`src/rtl/wrapper_ahb_packet_fifo_constructor.sv`:
```
// AHB-lite target that assembles 32-bit writes into PACKETWIDTH-bit packets and streams them from a FIFO.
// Optional status register: define WRAPPER_PKT_STATUS_EN.
module wrapper_ahb_packet_fifo_constructor #(
   parameter int ADDRWIDTH   = 11,
   parameter int PACKETWIDTH = 512,
   parameter int FIFODEPTH   = 2
) (
   input  logic                   HCLK,
   input  logic                   HRESETn,
   input  logic                   HSELS,
   input  logic [ADDRWIDTH-1:0]   HADDRS,
   input  logic [1:0]             HTRANSS,
   input  logic [2:0]             HSIZES,
   input  logic                   HWRITES,
   input  logic                   HREADYS,
   input  logic [31:0]            HWDATAS,
   output logic                   HREADYOUTS,
   output logic                   HRESPS,
   output logic [31:0]            HRDATAS,
   output logic [PACKETWIDTH-1:0] packet_data,
   output logic                   packet_data_last,
   output logic                   packet_data_valid,
   input  logic                   packet_data_ready,
   output logic                   data_req
);
   localparam int WORDS = PACKETWIDTH / 32;
   localparam int IW    = $clog2(WORDS);
   localparam int PW    = (FIFODEPTH > 1) ? $clog2(FIFODEPTH) : 1;
   localparam int CW    = $clog2(FIFODEPTH + 1);

   // Stream handshake: a packet transfers on a cycle where packet_data_valid and
   // packet_data_ready are both high; valid never depends on ready.
   logic                   dp_write, dp_read, dp_last;
   logic [IW-1:0]          dp_idx;
   logic [3:0]             dp_be, ap_be;
   logic [31:0]            stage [WORDS];
   logic [PACKETWIDTH-1:0] mem [FIFODEPTH];
   logic [FIFODEPTH-1:0]   mem_last;
   logic [PW-1:0]          rd_ptr, wr_ptr;
   logic [CW-1:0]          count;
   logic                   full, pop, complete, push, wr_ok, idx_ok;
   logic [31:0]            cur_word, wr_word;
   logic [PACKETWIDTH-1:0] push_pkt;
   logic                   unused_ok;

   assign unused_ok = ^{HADDRS, HTRANSS[0], HSIZES[2]};

   function automatic logic [PW-1:0] ptr_next(input logic [PW-1:0] p);
      return (p == PW'(FIFODEPTH - 1)) ? '0 : p + PW'(1);
   endfunction

   always_comb begin
      ap_be = 4'b1111;
      case (HSIZES[1:0])
         2'b00:   ap_be = 4'b0001 << HADDRS[1:0];
         2'b01:   ap_be = HADDRS[1] ? 4'b1100 : 4'b0011;
         default: ap_be = 4'b1111;
      endcase
   end

`ifdef WRAPPER_PKT_STATUS_EN
   logic             dp_status;
   logic [WORDS-1:0] written;
   logic [7:0]       wcnt;
`endif

   always_ff @(posedge HCLK or negedge HRESETn) begin
      if (!HRESETn) begin
         dp_write <= 1'b0;
         dp_read  <= 1'b0;
         dp_last  <= 1'b0;
         dp_idx   <= '0;
         dp_be    <= '0;
`ifdef WRAPPER_PKT_STATUS_EN
         dp_status <= 1'b0;
`endif
      end else if (HREADYS) begin
         dp_write <= HSELS & HTRANSS[1] & HWRITES;
         dp_read  <= HSELS & HTRANSS[1] & ~HWRITES;
         dp_last  <= HADDRS[ADDRWIDTH-1];
         dp_idx   <= HADDRS[IW+1:2];
         dp_be    <= ap_be;
`ifdef WRAPPER_PKT_STATUS_EN
         dp_status <= HADDRS[ADDRWIDTH-2];
`endif
      end
   end

   // Only the completing word of a packet can stall, and only if no slot frees this cycle.
   always_comb begin
      full       = (count == CW'(FIFODEPTH));
      pop        = (count != '0) & packet_data_ready;
      idx_ok     = ({1'b0, dp_idx} < (IW + 1)'(WORDS));
      complete   = dp_write & (dp_idx == IW'(WORDS - 1));
      HREADYOUTS = ~(complete & full & ~pop);
      wr_ok      = dp_write & HREADYOUTS & idx_ok;
      push       = complete & HREADYOUTS;
      cur_word   = idx_ok ? stage[dp_idx] : '0;
      for (int b = 0; b < 4; b++)
         wr_word[8*b +: 8] = dp_be[b] ? HWDATAS[8*b +: 8] : cur_word[8*b +: 8];
      for (int i = 0; i < WORDS; i++)
         push_pkt[32*i +: 32] = (i == WORDS - 1) ? wr_word : stage[i];
   end

   always_ff @(posedge HCLK or negedge HRESETn) begin
      if (!HRESETn) begin
         for (int i = 0; i < WORDS; i++) stage[i] <= '0;
      end else if (push) begin
         for (int i = 0; i < WORDS; i++) stage[i] <= '0;
      end else if (wr_ok) begin
         stage[dp_idx] <= wr_word;
      end
   end

   always_ff @(posedge HCLK or negedge HRESETn) begin
      if (!HRESETn) begin
         rd_ptr   <= '0;
         wr_ptr   <= '0;
         count    <= '0;
         mem_last <= '0;
         for (int i = 0; i < FIFODEPTH; i++) mem[i] <= '0;
      end else begin
         if (push) begin
            mem[wr_ptr]      <= push_pkt;
            mem_last[wr_ptr] <= dp_last;
            wr_ptr           <= ptr_next(wr_ptr);
         end
         if (pop) rd_ptr <= ptr_next(rd_ptr);
         if (push && !pop)      count <= count + CW'(1);
         else if (pop && !push) count <= count - CW'(1);
      end
   end

   assign packet_data       = mem[rd_ptr];
   assign packet_data_last  = mem_last[rd_ptr];
   assign packet_data_valid = (count != '0);
   assign data_req          = (count < CW'(FIFODEPTH));
   assign HRESPS            = 1'b0;

`ifdef WRAPPER_PKT_STATUS_EN
   always_ff @(posedge HCLK or negedge HRESETn) begin
      if (!HRESETn)    written <= '0;
      else if (push)   written <= '0;
      else if (wr_ok)  written[dp_idx] <= 1'b1;
   end

   always_comb begin
      wcnt = '0;
      for (int i = 0; i < WORDS; i++) wcnt = wcnt + 8'(written[i]);
   end

   always_comb begin
      HRDATAS = '0;
      if (dp_read && dp_status)   HRDATAS = {16'b0, 8'(count), wcnt};
      else if (dp_read && idx_ok) HRDATAS = stage[dp_idx];
   end
`else
   always_comb begin
      HRDATAS = '0;
      if (dp_read && idx_ok) HRDATAS = stage[dp_idx];
   end
`endif
endmodule

```
`config.mk`:
```
export PLATFORM = ihp-sg13g2
export DESIGN_NAME = wrapper_ahb_packet_fifo_constructor
export DESIGN_NICKNAME = d
export VERILOG_FILES = /design/src/rtl/wrapper_ahb_packet_fifo_constructor.sv
export SDC_FILE = /design/constraint.sdc
export NUM_CORES = 2
export LEC_CHECK = 0
export ABC_AREA = 1
export ABC_CLOCK_PERIOD_IN_PS = 1890
export BUFFER_PORTS_ARGS = -buffer_cell sg13g2_buf_2
export CORE_UTILIZATION = 61
export CTS_BUF_LIST = sg13g2_buf_2 sg13g2_buf_4 sg13g2_buf_8
export CTS_CLUSTER_SIZE = 8
export DETAILED_ROUTE_END_ITERATION = 12
export HOLD_SLACK_MARGIN = 0.06
export PLACE_DENSITY = 0.94
export SYNTH_ARGS = -nofsm -noshare
export SYNTH_HDL_FRONTEND = slang
export SYNTH_SLANG_ARGS = --single-unit
```
`constraint.sdc`:
```
create_clock -name HCLK -period 1.89 [get_ports HCLK]
set_clock_uncertainty 0.1 [all_clocks]
set_input_delay 0.2835 -clock HCLK [delete_from_list [all_inputs] [get_ports HCLK]]
set_output_delay 0.2835 -clock HCLK [all_outputs]
set_load 0.005 [all_outputs]
```
### After elaboration in Yosys (flattened, before gate mapping)

Cells that the tools add are included.

| storage, ports and cells | value |
|---|---|
| output and inout bits | 549 |
| logic and storage cells | 100 |
| input port bits | 54 |
| bits in registers | 1553 |

| operators by class | value |
|---|---|
| mux-type cells | 30 |
| bitwise gates (word level) | 15 |
| equality and inequality tests | 3 |
| $add $sub $neg | 4 |
| $lt $le $gt $ge | 9 |
| shift operators | 1 |
| reduce and logical (&&, ||, !) cells | 11 |

Operator list:

| operator | count |
|---|---|
| 512-bit two-way mux | 6 |
| 1024-bit bitwise mux | 1 |
| 512-bit bitwise mux | 1 |
| 512-bit demux with 1-bit select | 1 |
| 32-bit binary-select mux with 4-bit select | 1 |
| 32-bit demux with 4-bit select | 1 |
| 32-bit two-way mux | 4 |
| 8-bit two-way mux | 4 |
| 1-bit bitwise AND | 9 |
| 4-bit case mux with 2 select lines | 1 |
| 2-bit nonzero test | 3 |
| 5-bit greater-or-equal comparator, second input constant | 1 |
| 1-bit logical AND | 5 |
| 5-bit by 1-bit less-than comparator with 1-bit output, second input constant | 1 |
| 1-bit two-way mux | 5 |
| 4-bit inverter with 5-bit output | 1 |
| 4-bit == test, second input constant | 1 |
| 2-bit greater-or-equal comparator, second input constant | 2 |
| 1-bit by 2-bit less-than comparator with 1-bit output, second input constant | 2 |
| 2-bit two-way mux | 2 |
| 4-bit two-way mux | 1 |
| 1-bit inverter with 2-bit output | 2 |
| 1-bit by 2-bit << shifter with 4-bit output, first input constant | 1 |
| 1-bit inverter | 3 |
| other kinds (12) | 14 |

### Depth between registers and ports, before layout

| logic depth | value |
|---|---|
| depth after elaboration | 10 |
| gate-level depth with buffers | 17 |
| mapped depth without buffers | 10 |

### Worst setup path after synthesis

Ideal clock, no wire load.

| path | value |
|---|---|
| path type | register to register |
| start point | reg dp_idx[3] |
| end point | reg mem[172] (netlist bit) |
| setup time | 0.118 ns |
| clock period less this slack | 1.451 ns |
| buffers on the path | 7 |
| arrival | 1.234 ns |
| stages on the path, launching flop included | 14 |
| path slack | 0.439 ns |
| data required time | 1.672 ns |
| cell sequence | dfrbpq_1 buf_8 nand2_2 buf_4 nor3_2 buf_8 nand2_2 inv_4 nand2_2 buf_8 buf_16 buf_16 buf_16 mux2_1 |

| on the way | value |
|---|---|
| cells in the longest elaborated chain, start to end | 6 |

RTL lines:

| element | RTL line | RTL |
|---|---|---|
| start, declared | 34 | `logic [IW-1:0] dp_idx;` |
| start signal, assigned | 81 | `dp_idx <= HADDRS[IW+1:2];` |
| 4-bit == test * | 94 | `complete = dp_write & (dp_idx == IW'(WORDS - 1));` |
| 1-bit bitwise AND * | 94 |  |
| 1-bit bitwise AND (2 in series) | 95 | `HREADYOUTS = ~(complete & full & ~pop);` |
| 1-bit inverter | 95 |  |
| 1-bit bitwise AND * | 97 | `push = complete & HREADYOUTS;` |
| end signal, assigned by index | 124 | `mem[wr_ptr] <= push_pkt;` |
| end, declared | 37 | `logic [PACKETWIDTH-1:0] mem [FIFODEPTH];` |

Every way passes the cells marked *; elsewhere a longest branch is shown, timed or not.
A chain may end at the register's enable or synchronous reset.

### Worst setup path after layout

| path | value |
|---|---|
| start point | reg dp_idx[2] |
| end point | out HRDATAS[27] |

| on the way | value |
|---|---|
| cells in the longest elaborated chain, start to end | 5 |

RTL lines:

| element | RTL line | RTL |
|---|---|---|
| 4-bit inverter with 5-bit output (not written as such) | 160 | `if (dp_read && idx_ok) HRDATAS = stage[dp_idx];` |
| 32-bit binary-select mux with 4-bit select | 160 |  |
| 32-bit two-way mux (not written as such) (2 in series) | 160 |  |
| 32-bit two-way mux | 160 |  |
| end, declared | 19 | `output logic [31:0] HRDATAS,` |

No other way between the ends. The select of a mux whose other input is x is not followed.

==> flow_metrics.env <==
export IMPL_holdWs_ps=159.9
export IMPL_max_freq_mhz=386.7
export IMPL_clkLatencyLatePin_ps=520
export IMPL_synth_top_cell_by_area="dfrbpq_1"
export IMPL_cts_root_buffer="buf_8"
export IMPL_dp_hpwl_um=322600
export IMPL_vias_per_cell=9.071
export IMPL_max_slew_margin_rel_pct=68.26
export IMPL_cts_path_max_buffers=4
export IMPL_tritoncts="built"
export IMPL_dpl_cell_area_um2=147300
export IMPL_stdcell_area_um2=168100
export IMPL_p_seq_share_pct=51.6
export IMPL_drv_fanout=1
export IMPL_syn_inst=8093
export IMPL_critPathSlowestCell="dfrbpq_1"
export IMPL_finalNetCount=10020
export IMPL_status="complete, but fails checks"
export IMPL_cp_required_ps=1510
export IMPL_n_tap_cell=0
export IMPL_ant_nets=0
export IMPL_grt_pass1_vias=76570
export IMPL_final_util_pct=73.97
export IMPL_netlist_area_um2=139200
export IMPL_grt_usage_pct=25.18
export IMPL_fp_dieH_um=512.8
export IMPL_syn_nets=8147
export IMPL_cts_buffers=244
export IMPL_pwr_share_comb_pct=29.7
export IMPL_seqCellArea_um2=76090
export IMPL_p_leak_nw=5633
export IMPL_hold_violations=0
export IMPL_synth_top_area_share_pct=54.64
export IMPL_wl_metal4_um=158500
export IMPL_crit_chain="inv_1 -> nor2_2 -> inv_2 -> buf_1 -> nor2_1 -> nor2_1 -> buf_2 -> a21oi_2 -> buf_8 -> buf_2"
export IMPL_syn2layout_area_growth_pct=20.72
export IMPL_worst_path_max_fanout=8
export IMPL_ys_types=29
export IMPL_path_class="reg2out"
export IMPL_cts_htree_levels=5
export IMPL_antenna_found_initial=0
export IMPL_drt_iter0_drc=17510
export IMPL_dr_pass1_iters=13
export IMPL_wirelength_um=588800
export IMPL_multi_input_area_um2=50810
export IMPL_grt_overflow=0
export IMPL_critPathCaptureType="primary output"
export IMPL_io_pins=603
export IMPL_wl_metal3_um=196800
export IMPL_clkPwrFrac_pct=18.8
export IMPL_period_minus_slack_ps=2586
export IMPL_drc=0
export IMPL_yosysMostFrequentCell="nand2_1"
export IMPL_vias=90430
export IMPL_p_switching_mw=30.64
export IMPL_gp_congestion=0.6802
export IMPL_violations="fanout limit, setup timing"
export IMPL_clk_pin_slew_ps=50
export IMPL_hp_class="in2reg"
export IMPL_rsz0062_at_grt="true"
export IMPL_ys_ff_latch=1553
export IMPL_die_area_um2=262900
export IMPL_yosys_top_cells_count="2587 x nand2_1, 1553 x dfrbpq_1, 972 x o21ai_1"
export IMPL_core_um2=227200
export IMPL_grt_max_degree=17
export IMPL_p_per_area_nw_per_um2=626.5
export IMPL_initial_utilization_pct=61.27
export IMPL_metal2Wirelength_um=204100
export IMPL_reg2reg_slack_ps=-650
export IMPL_wl_per_cell_um=59.06
export IMPL_layout_drive_gt1_share_pct=24.53
export IMPL_fin_ws_ps=-696.1
export IMPL_maxCapViolCount=0
export IMPL_min_period_over_period_pct=136.8
export IMPL_yosysSeqAreaShare_pct=54.64
export IMPL_switching_share_pct=29.10
export IMPL_yosys_warnings=1
export IMPL_row_count=126
export IMPL_setup_viol=1527
export IMPL_port_buffers=595
export IMPL_max_stage_delay_ps=330
export IMPL_drv_slew=0
export IMPL_worstMarginPinSlew_ps=795.9
export IMPL_fill_cells=6940
export IMPL_syn_area_per_cell_um2=17.20
export IMPL_synth_area_top_cells="dfrbpq_1 55%, nand2_1 13%, mux2_1 6.7%"
export IMPL_cp_arrival_ps=2200
export IMPL_power_internal_mw=74.66
export IMPL_synth_top_flop_cell="dfrbpq_1"
export IMPL_startpoint_type="register"
export IMPL_die_w_um=512.8
export IMPL_cts_sinks=1553
export IMPL_vdd_ir_drop_max_v=0.01811
export IMPL_grt_pass1_wl_um=733800
-- final timing paths --
check / start / to / cells after the start
max in group asynchronous: HRESETn / mem[196] / 7
setup / recovery: dp_idx[2] / HRDATAS[27] / 10
hold / removal: HWDATAS[25] / mem[505] / 4
min in group asynchronous: HRESETn / mem[17] / 2
setup reg to reg: dp_idx[0] / push_pkt[288] / 22
hold reg to reg: stage[28] / stage[28] / 1
-- critical path, delay by kind of cell (launching register included) --
kind	cells	cell delay, ps
AOI/OAI and AO/OA	1	100
DFF	1	330
and+or+nand+nor	3	420
buffers and inverters	6	840
-- placed cells by master, fill, tap and decap left out, types with 4 or more instances in the layout --
| cell | Yosys | routed |
|---|---|---|
| a21oi_2 | 1 | 33 |
| a22oi_1 | 4 | 4 |
| and3_1 | 9 | 9 |
| buf_1 | 164 | 803 |
| buf_16 | 46 | 229 |
| buf_2 | 97 | 834 |
| buf_4 | 92 | 118 |
| buf_8 | 270 | 524 |
| dfrbpq_1 | 1553 | 1550 |
| dlygate4sd3_1 | 0 | 31 |
| inv_1 | 497 | 500 |
| inv_2 | 3 | 5 |
| mux2_1 | 514 | 511 |
| nand2_1 | 2587 | 2218 |
| nand2_2 | 19 | 388 |
| nand2b_1 | 34 | 34 |
| nand3_1 | 802 | 802 |
| nor2_1 | 228 | 34 |
| nor2_2 | 84 | 278 |
| nor2b_1 | 64 | 41 |
| nor2b_2 | 0 | 23 |
| nor3_1 | 5 | 4 |
| o21ai_1 | 972 | 972 |
-- final cells by class --
| cell class | instances | area share, % |
|---|---|---|
| sequential | 1553 | 45.26 |
| multi-input combinational | 5365 | 30.22 |
| timing repair buffer | 2292 | 19.36 |
| clock buffer | 247 | 3.466 |
| inverter | 505 | 1.663 |
| clock inverter | 5 | 0.01835 |
| tie | 1 | 0.004318 |
| antenna | 1 | 0.003238 |
-- cell families (layout without fill, tap and decap cells) --
group | count (synthesis) | after routing | share of synthesized area [%]
simple gates | 3837 | 3837 | 21.50
compound gates | 1011 | 1011 | 6.596
buf+inv | 1174 | 3049 | 10.53
flops | 1553 | 1553 | 54.64
other cells | 1 | 2 | 0.005212
mux | 514 | 514 | 6.698
xor+xnor | 3 | 3 | 0.03127
-- layer usage --
layer | global-route usage, % | part of all wire (%)
Metal2 | 55.15 | 35
Metal3 | 33.01 | 33
Metal5 | 1.378 | 5.0
Metal4 | 14.57 | 27
-- registers in the layout (all words and copies together), names as in the netlist, 2 cells and up --
register / cells
mem: 1024
push_pkt: 480
stage: 32
dp_be: 4
dp_idx: 4
count: 2
mem_last: 2
-- metrics by stage --
step           cells  setup WS, ps  power [mW]  setup TNS, ps
2_1_floorplan   8093         438.6       60.13              0
3_3_place_gp    9479        -63.58       70.79         -985.5
3_5_place_dp    9488        -145.5       71.72          -5294
4_1_cts         9927        -412.4       99.12         -52270
5_1_grt         9968        -712.3       105.8        -257840
6_report        9969        -696.1       105.3        -265810
-- power by group through the flow --
stage	clock (mW)	sequential [mW]	combinational, mW
final	19.8	54.3	31.2
after detailed placement	0	53.6	18.1
after global placement	0	53.4	17.4
after CTS	17.9	53.4	27.9
after floorplan	0	51.6	8.56
after global routing	20.0	54.1	31.8
-- timing repair --
| action | in CTS | in global routing |
|---|---|---|
| setup buffers | 176 | 86 |
| gates resized for setup | 1345 | 370 |
| hold endpoints to repair | 26 | 2 |
| hold buffers | 29 | 2 |
| setup endpoints to repair | 868 | 1735 |
| pin swaps | 415 | 142 |
No activity file was read; power rests on OpenSTA's default activity.
